==> src/rtl/seq_pkg.sv <==
// Shared types and constants for the parametrised serial pattern detector.
package seq_pkg;

    typedef enum logic {
        NON_OVERLAP = 1'b0,
        OVERLAP     = 1'b1
    } det_mode_e;

    localparam logic [3:0] DEFAULT_PATTERN_4 = 4'b1011;

    // Width needed to count 0..pat_w valid history bits.
    function automatic int sw_of(input int pat_w);
        return $clog2(pat_w + 1);
    endfunction

endpackage

==> src/rtl/sat_counter.sv <==
// Up-counter that holds at all-ones; clear wins over increment.
module sat_counter #(
    parameter int CNT_W = 8
) (
    input  logic             clk,
    input  logic             rst,
    input  logic             inc,
    input  logic             clr,
    output logic [CNT_W-1:0] count
);

    logic [CNT_W-1:0] count_d;
    logic [CNT_W-1:0] count_q;

    always_comb begin
        // NOTE: defaulting every combinational output first keeps this block latch-free.
        count_d = count_q;
        if (clr) begin
            count_d = '0;
        end else if (inc && (count_q != '1)) begin
            count_d = count_q + CNT_W'(1);
        end
    end

    // NOTE: state registers use non-blocking assignments so all flops update together.
    always_ff @(posedge clk or posedge rst) begin
        if (rst) begin
            count_q <= '0;
        end else begin
            count_q <= count_d;
        end
    end

    assign count = count_q;

endmodule

==> src/rtl/seq_detect_param.sv <==
// Serial PAT_W-bit pattern detector with run-time pattern reload,
// selectable overlapping detection and a saturating match counter.
module seq_detect_param
    import seq_pkg::*;
#(
    parameter int               PAT_W   = 4,
    parameter logic [PAT_W-1:0] PATTERN = PAT_W'(DEFAULT_PATTERN_4),
    parameter int               OVERLAP = 1,
    parameter int               CNT_W   = 8
) (
    input  logic                      CLK,
    input  logic                      RESET,
    input  logic                      x,
    input  logic                      en,
    input  logic                      pat_load,
    input  logic [PAT_W-1:0]          pat_in,
    input  logic                      clr_cnt,
    output logic                      F,
    output logic [sw_of(PAT_W)-1:0]   S,
    output logic [CNT_W-1:0]          match_count
);

    localparam int             SW     = sw_of(PAT_W);
    localparam det_mode_e      MODE   = (OVERLAP != 0) ? seq_pkg::OVERLAP : NON_OVERLAP;
    localparam logic [SW-1:0]  S_MAX  = SW'(PAT_W);
    localparam logic [SW-1:0]  S_THR  = SW'(PAT_W - 1);

    logic [PAT_W-1:0] pat_d,  pat_q;
    logic [PAT_W-1:0] hist_d, hist_q;
    logic [SW-1:0]    s_d,    s_q;
    logic             f_d,    f_q;
    logic [PAT_W-1:0] nh;
    logic             match;

    assign nh = {hist_q[PAT_W-2:0], x};

    always_comb begin
        pat_d  = pat_q;
        hist_d = hist_q;
        s_d    = s_q;
        f_d    = 1'b0;
        match  = 1'b0;
        if (pat_load) begin
            // A reload restarts the history; the sample in this cycle is discarded.
            pat_d  = pat_in;
            hist_d = '0;
            s_d    = '0;
        end else if (en) begin
            match  = (nh == pat_q) && (s_q >= S_THR);
            hist_d = nh;
            f_d    = match;
            if (match && (MODE == NON_OVERLAP)) begin
                s_d = '0;
            end else if (s_q != S_MAX) begin
                s_d = s_q + SW'(1);
            end
        end
    end

    always_ff @(posedge CLK or posedge RESET) begin
        if (RESET) begin
            pat_q  <= PATTERN;
            hist_q <= '0;
            s_q    <= '0;
            f_q    <= 1'b0;
        end else begin
            pat_q  <= pat_d;
            hist_q <= hist_d;
            s_q    <= s_d;
            f_q    <= f_d;
        end
    end

    sat_counter #(
        .CNT_W(CNT_W)
    ) u_cnt (
        .clk  (CLK),
        .rst  (RESET),
        .inc  (match),
        .clr  (clr_cnt),
        .count(match_count)
    );

    assign F = f_q;
    assign S = s_q;

endmodule
==> config.mk <==
export PLATFORM = asap7
export DESIGN_NAME = seq_detect_param
export DESIGN_NICKNAME = d
export VERILOG_FILES = /design/src/rtl/seq_pkg.sv /design/src/rtl/sat_counter.sv /design/src/rtl/seq_detect_param.sv
export SDC_FILE = /design/constraint.sdc
export NUM_CORES = 1
export LEC_CHECK = 0
export BUFFER_PORTS_ARGS = -buffer_cell BUFx2_ASAP7_75t_R
export CAP_MARGIN = 20
export CORE_UTILIZATION = 30
export CORNER = BC
export DETAILED_ROUTE_END_ITERATION = 6
export SLEW_MARGIN = 15
export SYNTH_ARGS = -nofsm -noshare
export SYNTH_HDL_FRONTEND = slang
export SYNTH_SLANG_ARGS = --single-unit
==> constraint.sdc <==
# times in ps, capacitances in fF
create_clock -name CLK -period 160 [get_ports CLK]
set_input_delay 40 -clock CLK [delete_from_list [all_inputs] [get_ports CLK]]
set_output_delay 40 -clock CLK [all_outputs]
set_load 0.5 [all_outputs]
==> results of run 1 <==
==> worst paths after layout <==
path                                 from        endpoint  slack [ps]  cells past startpoint
min in group asynchronous           RESET            S[2]          22                      2
max reg2reg                      pat_q[0]  u_cnt.count[3]         -16                      5
min                              pat_load            S[1]          13                      2
max                              pat_q[0]  u_cnt.count[3]         -16                      5
max in group asynchronous           RESET  u_cnt.count[0]          86                      3
min reg2reg                u_cnt.count[7]  u_cnt.count[7]          58                      2
==> critical path, delay by kind of cell (launching register included) <==
family	cells	cell delay [ps]
flip-flops	1	52
AO/OA/AOI/OAI	1	15
XOR/XNOR	1	28
buffers and inverters	1	18
AND/OR/NAND/NOR	2	51
==> area by class of cell <==
| class | instances | share of cell area, % |
|---|---|---|
| clock buffers | 4 | 1.177 |
| inverters | 18 | 3.885 |
| multi-input cells | 74 | 34.96 |
| flip-flops and latches | 19 | 29.08 |
| well taps | 54 | 6.357 |
| tie cells | 19 | 3.355 |
| repair buffers | 61 | 21.19 |
==> state kept, by name (all words and copies together), names as in the netlist <==
register     flops
u_cnt.count      8
S                3
F                1
hist_q           3
pat_q            4
==> power breakdown <==
| group | leakage [uW] | internal (uW) | switching, uW | total (uW) |
|---|---|---|---|---|
| clock | 0.000174 | 33.5 | 56.4 | 89.9 |
| combinational | 0.0130 | 47.6 | 35.4 | 83.0 |
| sequential | 0.00202 | 121 | 7.04 | 128 |
==> cell families (layout without fill, tap and decap cells) <==
group / count (synthesis) / count (layout)
and+or+nand+nor: 42 / 42
AOI/OAI and AO/OA: 24 / 24
buffers and inverters: 20 / 83
DFF: 19 / 19
xor gates and xnor gates: 8 / 8
other: 1 / 19
==> cell usage in the layout, fill, tap and decap left out, types with 3 or more instances in the layout <==
cell type / n
DFFASRHQNx1: 19
AND5x1: 4
BUFx2: 18
BUFx3: 45
INVx2: 8
NOR2x1: 5
OA211x2: 6
OR3x1: 3
AND2x2: 4
XNOR2x2: 4
OA21x2: 10
XOR2x2: 4
OR4x1: 5
NOR3x1: 3
AND3x1: 3
AO31x2: 3
NAND2x1: 7
INVx1: 8
TIEHIx1: 19
==> per-layer routing <==
metal  vias up  share of wire (%)  wire length [um]
M1         539                  -                 -
M2         750                 41               142
M3          55                 50               173
M4          13                8.0                28
M5           0                1.1                 4
M6           0                  0                 0
M7           -                  0                 0
==> stage by stage <==
stage | cells | TNS, ps | total power [uW] | hold WS (ps)
6_report | 249 | -108.4 | 301.2 | 13.04
5_1_grt | 249 | -148.4 | 311.2 | 12.55
4_1_cts | 243 | -111.0 | 301.0 | 12.48
3_5_place_dp | 232 | -159.4 | 210.4 | 52.46
3_3_place_gp | 232 | -146.2 | 209.3 | 52.75
2_1_floorplan | 132 | -72.94 | 181.2 | 35.33
==> timing repair <==
action,CTS,global route
setup endpoints to repair,19,18
pin swaps,9,2
gates resized for setup,15,6
setup buffers,7,6
hold buffers,0,0
==> impl_results.md, run 1 <==
- Clock latency on the worst-skew pair: 34 ps
- Max Clk Rate: 5672 MHz
- Mean Syn Cell Area: 0.1475 um2
- Dpl ws: -23.31 ps
- Compound-Gate Fraction of Synth Area: 18.13%
- Worst path max stage delay: 52 ps
- Top post-synthesis cells by count: 19 x DFFASRHQNx1, 18 x INVx1, 10 x OA21x2
- Synth Cell Area: 16.81 um2
- Ports: 22
- Failing checks: setup timing
- Relative slew slack: 71.82%
- Wirelength, routed: 349 um
- Post-synth top area cell: DFFASRHQNx1
- Simple-Gate Fraction of Synth Area: 25.59%
- FF/Latch Area: 7.203 um2
- Clock sinks: 19
- Total gr overflow: 0
- First-pass GRT wire length: 574 um
- Share of async-settable or async-resettable flops after synthesis: 100.0%
- Top cell type's share of synthesized area: 42.84%
- Post-synthesis register bit count: 19
- Slowest CP cell: DFFASRHQNx1
- Die Footprint: 89.97 um2
- Placed cell areas: 23.04 um2
- Final Hold Fails: 0
- Residual DRC: 0
- Mapped Cells: 114
- Worst-path fanout max: 7
- Root Buffer: BUFx2
- Final HPWL DP: 282.6 um
- 1st-iter DRT viols: 10
- Vias in the first global route: 1289
- Port Buffers: 21
- Hold Crit Class: in2reg
- Worst-path cell chain: XOR2x2 > AND4x2 > BUFx3 > AO31x2 > AND3x1
- Largest family of logic cells by synthesized area: simple AND/OR/NAND/NOR gates
- Footprint of the multi-input gates: 8.661 um2
- Via Count: 1357
- Worst setup margin: -16.31 ps
- Final Util: 45.60%
- H-tree depth: 1
- Sequential area share after synthesis: 42.84%
- Count of final setup violators: 11
- Post-route minimum period: 176.3 ps
- Core region area: 54.33 um2
- TritonCTS Buffers: 3
- Net count reported at finish: 206
- Worst slew pin tran: 90.19 ps
- Worst Setup End Kind: flip-flop
- GRT busiest layer: M2
- Inserted Diodes: 0
- Die Y: 9.485 um
- Critical Path AT: 198 ps
- Final instance area: 24.77 um2
- VDD IR max: 0.003100 V
- Xor and xnor area share after synthesis: 7.632%
- M4 Usage GRT: 2.159%
- Fill cell total of the finished layout: 295
- Area share of fa/ha/maj cells after synthesis: 0%
- Fin Clk Skew: 2.647 ps
- Synth area leaders: DFFASRHQNx1 43%, OA21x2 6.1%, INVx1 4.7%, AO31x2 4.2%, OA211x2 4.2%
- Kind of start point of the critical path: flip-flop
- Final ANT Viol Nets: 0
- Reg clk slew, reported paths: 24 ps
- Fin crit share: 110.2%
- Max Cap Viol: 0
- Number of vias per cell: 5.450
- Total track usage: 4.986%
- Pwr dens: 12160 mW/mm2
- Largest net degree at the start of global routing: 14
- Die width: 9.485 um
- Leak Pwr: 0.01521 uW
- M3 Track Usage GR: 10.09%
- Share of cells above drive strength 1: 57.44%
- Final slew viol count: 0
- Row count: 27
- Max Root-Sink Buffers: 2
- Warnings from Yosys: 1
- CTS tree: done
- Starting density of the core: 30.95%
- Unrepaired setup endpoints after global routing: yes
- Distinct cell type count after synthesis: 25
- Most common cell in the synthesized netlist: DFFASRHQNx1
- Critical setup path kind: reg2reg
- Wire per inst: 1.402 um
- Post-synth top flop: DFFASRHQNx1
- Status: finished with violations
- M2 usage: 11.10%
- DR pass1 iterations: 2
- Area Growth Syn to Fin: 47.35%
- GP Congestion: 0.5457
- Required @ worst endpoint: 182 ps
(Power assumes the default switching activity.)
==> run 2: changes to the inputs <==
--- a/config.mk
+++ b/config.mk
@@ -14,3 +14,4 @@
 export SYNTH_ARGS = -nofsm -noshare
 export SYNTH_HDL_FRONTEND = slang
 export SYNTH_SLANG_ARGS = --single-unit
+export TNS_END_PERCENT = 20
==> run 2 against run 1 <==
The flow still finishes with violations (setup timing). Die area did not move. Via count is 6.1% lower. Clock-buffer cell count unchanged. Sequential cell count did not move. Sequential power about the same. First-iteration DRC count is 120% higher. Critical path type unchanged. Critical endpoint is now u_cnt.count[1]. Highest routed layer unchanged.
==> impl_results.md, run 2 (synthesis gave the netlist of run 1 again) <==
- Max Clk Rate: 5764 MHz
- Die width: 9.485 um
- Clock sinks: 19
- Inserted Diodes: 0
- Final HPWL DP: 287.4 um
- Critical Path AT: 204 ps
- Row count: 27
- CTS tree: done
- Dpl ws: -19.80 ps
- VDD IR max: 0.003053 V
- Root Buffer: BUFx2
- First-pass GRT wire length: 582 um
- Overall power: 297.5 uW
- Hold Crit Class: in2reg
- Wirelength, routed: 359 um
- Total track usage: 5.077%
- M2 usage: 11.28%
- Max FFs per register: 8
- M4 wire length: 28 um
- Post-route minimum period: 173.5 ps
- M3 Routed Length: 179 um
- Total gr overflow: 0
- Number of vias per cell: 5.331
- Max Root-Sink Buffers: 2
- Unrepaired setup endpoints after global routing: yes
- Ports: 22
- Core region area: 54.33 um2
- Starting density of the core: 30.95%
- Required @ worst endpoint: 190 ps
- Max Cap Viol: 0
- H-tree depth: 1
- M3 Track Usage GR: 10.20%
- Count of final setup violators: 13
- Most frequent cells in the layout: 38 x BUFx3, 19 x DFFASRHQNx1, 19 x TIEHIx1, 15 x BUFx2, 10 x OA21x2
- Largest net degree at the start of global routing: 14
- 1st-iter DRT viols: 22
- Residual DRC: 0
- Worst Setup End Kind: flip-flop
- Pwr dens: 12070 mW/mm2
- Net count reported at finish: 196
- Post-route M2 wirelength: 145 um
- M4 Usage GRT: 1.975%
- TritonCTS Buffers: 3
- Area Growth Syn to Fin: 46.57%
- Die Footprint: 89.97 um2
- Wire per inst: 1.502 um
- Die Y: 9.485 um
- Worst setup margin: -13.48 ps
- Clock latency on the worst-skew pair: 34 ps
- Final slew viol count: 0
- Commonest non-fill, non-tap cell in the layout: BUFx3
- Fin crit share: 108.4%
- Final instance area: 24.64 um2
- Final ANT Viol Nets: 0
- Relative slew slack: 77.74%
- GP Congestion: 0.5688
- Failing checks: setup timing
- Reg clk slew, reported paths: 25 ps
- GRT busiest layer: M2
- Hold_ws: 14.23 ps
- Worst slew pin tran: 71.24 ps
- Via Count: 1274
- Status: finished with violations
- CTS Hold Bufs: 0
- Critical setup path kind: reg2reg
- Worst-path fanout max: 5
- Fill cell total of the finished layout: 304
- Fin Clk Skew: 2.878 ps
- Placed cell areas: 23.12 um2
- Share of cells above drive strength 1: 56.22%
- Port Buffers: 21
- Final Hold Fails: 0
- DR pass1 iterations: 4
- Leak Pwr: 0.01443 uW
- Kind of start point of the critical path: flip-flop
- Vias in the first global route: 1259
==> run 2: repair_timing <==
| item | 4_1_cts | 5_1_grt |
|---|---|---|
| resized for setup | 24 | 5 |
| setup buffers | 1 | 0 |
| pin swaps | 14 | 9 |
| cloned | 1 | 0 |
| endpoints found under the setup margin | 18 | 18 |
==> run 2: area by class of cell <==
cell class              count  area, um2  area share (%)
inverters                  18     0.9914           4.024
multi-input cells          74      9.331           37.87
clock buffers               4     0.2916           1.183
flip-flops and latches     19      7.203           29.23
well taps                  54      1.575           6.391
repair buffers             51      4.418           17.93
tie cells                  19     0.8311           3.373
==> run 2: report_power, final <==
part / internal, uW / leakage (uW) / total (uW) / switching, uW
clock: 33.5 / 0.000174 / 89.2 / 55.7
sequential: 121 / 0.00202 / 128 / 7.16
combinational: 44.8 / 0.0122 / 79.9 / 35.1
total: 199 / 0.0144 / 298 / 98.0
==> run 2: per-layer routing <==
metal	up-vias	share of wire, %
M1	519	-
M2	693	40
M3	53	50
M4	9	7.8
M5	0	1.7
M6	0	0
M7	-	0
==> run 2: metrics by stage <==
stage               std cells  setup TNS (ps)  utilization (%)
finish                    239          -115.6            45.36
global route              239          -182.8            45.36
CTS                       239          -131.2            44.93
detailed placement        233          -122.5            42.57
global placement          233          -115.1            42.57
floorplan                 132          -75.58                -
==> run 2: path summary, 6_finish.rpt <==
kind | endpoint | depth (start not counted) | slack (ps) | startpoint
min in group asynchronous | hist_q[0] | 2 | 15 | RESET
min reg2reg | u_cnt.count[7] | 2 | 57 | u_cnt.count[7]
max in group asynchronous | u_cnt.count[0] | 3 | 101 | RESET
max | u_cnt.count[1] | 5 | -13 | pat_q[0]
max reg2reg | u_cnt.count[1] | 5 | -13 | pat_q[0]
min | S[1] | 2 | 14 | pat_load
==> run 2: critical path, cell delays in order (launching register included) <==
cell and delay (ps):
DFFASRHQNx1 51, XNOR2x2 28, OR4x1 29, BUFx3 18
OR4x1 26, AO21x1 18
==> run 3: changes to the inputs <==
==> constraint.sdc (replaced) <==
# times in ps, capacitances in fF
create_clock -name CLK -period 190 [get_ports CLK]
set_input_delay 47.5 -clock CLK [delete_from_list [all_inputs] [get_ports CLK]]
set_output_delay 47.5 -clock CLK [all_outputs]
set_load 0.5 [all_outputs]
==> run 3 against run 2 <==
The flow now finishes without violations. Highest routed layer unchanged. First-iteration DRC count decreased by 27%. Sequential cell count unchanged. Final cell count decreased by 7.1%. Fmax decreased by 4.8%. Sequential share of layout area increased by 3.4 points. Critical path depth decreased by 1.
==> impl_results.md, run 3 (synthesis gave the netlist of run 1 again) <==
- Area Growth Syn to Fin: 31.13%
- Required @ worst endpoint: 221 ps
- First-pass GRT wire length: 550 um
- M2 usage: 10.56%
- Wirelength, routed: 324 um
- Number of gates resized after cts: 0
- Final ANT Viol Nets: 0
- Largest net degree at the start of global routing: 14
- Final Hold Fails: 0
- Postcts setup bufs: 0
- Core region area: 54.33 um2
- CTS Hold Bufs: 0
- Max Root-Sink Buffers: 2
- TritonCTS Buffers: 3
- Die Y: 9.485 um
- Reg clk slew, reported paths: 24 ps
- Most frequent cells in the layout: 25 x BUFx2, 19 x DFFASRHQNx1, 19 x TIEHIx1, 18 x INVx1, 12 x BUFx3
- Status: finished clean
- Port Buffers: 21
- Placed cell areas: 21.75 um2
- Critical setup path kind: reg2reg
- GRT busiest layer: M2
- Net count reported at finish: 179
- Wire per inst: 1.459 um
- Fin Setup TNS: 0 ps
- Count of final setup violators: 0
- H-tree depth: 1
- VDD IR max: 0.002822 V
- Ports: 22
- Root Buffer: BUFx2
- Die width: 9.485 um
- Max Clk Rate: 5486 MHz
- Post-route minimum period: 182.3 ps
- Critical Path AT: 213 ps
- Worst Setup End Kind: flip-flop
- M4 Usage GRT: 2.618%
- Final slew viol count: 0
- Starting density of the core: 30.95%
- Total gr overflow: 0
- CTS tree: done
- Worst-path fanout max: 6
- Total track usage: 4.759%
- DR pass1 iterations: 3
- Clock sinks: 19
- Pwr dens: 10890 mW/mm2
- Final HPWL DP: 264 um
- M3 Track Usage GR: 9.415%
- Fill cell total of the finished layout: 274
- Share of cells above drive strength 1: 43.45%
- Commonest non-fill, non-tap cell in the layout: BUFx2
- Hold_ws: 21.77 ps
- Hold Crit Class: in2reg
- Relative slew slack: 76.99%
- Vias in the first global route: 1173
- Die Footprint: 89.97 um2
- Via Count: 1228
- Worst slew pin tran: 73.62 ps
- Layout Cells excl Fill: 222
- Fin Clk Skew: 2.093 ps
- Final instance area: 22.05 um2
- GP Congestion: 0.5465
- Number of vias per cell: 5.532
- Max Cap Viol: 0
- Placed cell count: 218
- Unrepaired setup endpoints after global routing: no
- Fin crit share: 95.94%
- Leak Pwr: 0.01162 uW
- Inserted Diodes: 0
- 1st-iter DRT viols: 16
- Residual DRC: 0
- Max FFs per register: 8
- Row count: 27
- Kind of start point of the critical path: flip-flop
- Clock latency on the worst-skew pair: 34 ps
## run 3: report_power, final
part           switching [uW]  internal (uW)  total, uW
sequential               6.81            102        109
combinational            25.9           29.6       55.5
clock                    47.5           28.2       75.8
total                    80.3            160        240
## run 3: worst paths after layout
kind	start	endpoint	slack, ps	cells past startpoint
max in group asynchronous	RESET	u_cnt.count[6]	117	3
min reg2reg	pat_q[3]	pat_q[3]	50	2
max reg2reg	pat_q[0]	u_cnt.count[6]	8	4
min	pat_load	S[1]	22	2
min in group asynchronous	RESET	S[1]	25	2
max	pat_q[0]	u_cnt.count[6]	8	4
## run 3: worst max-delay path, cell delays in order (launching register included)
cell,delay (ps)
DFFASRHQNx1,54
XNOR2x2,29
OR4x1,37
OR5x1,34
OA211x2,26
## run 3: area by class of cell
class / instances / area (um2) / share of cell area (%)
Tap cell: 54 / 1.575 / 7.143
Tie cell: 19 / 0.8311 / 3.770
Inverter: 18 / 0.7873 / 3.571
Sequential cell: 19 / 7.203 / 32.67
Timing Repair Buffer: 34 / 2.726 / 12.37
Clock buffer: 4 / 0.2916 / 1.323
Multi-Input combinational cell: 74 / 8.631 / 39.15
## run 3: metrics by stage
stage               power [uW]  setup WS [ps]  util (%)
finish                   240.1          7.722     40.58
detailed placement       167.8         0.5545     40.04
global route             248.5          3.973     40.58
global placement         167.1          1.643     40.04
CTS                      241.5          8.319     40.58
floorplan                152.6          11.05         -
## run 3: per-layer routing
metal | up-vias | routed length [um] | part of all wire, %
M1 | 485 | - | -
M2 | 664 | 130 | 40
M3 | 73 | 155 | 48
M4 | 6 | 35 | 11
M5 | 0 | 3 | 0.93
M6 | 0 | 0 | 0
M7 | - | 0 | 0
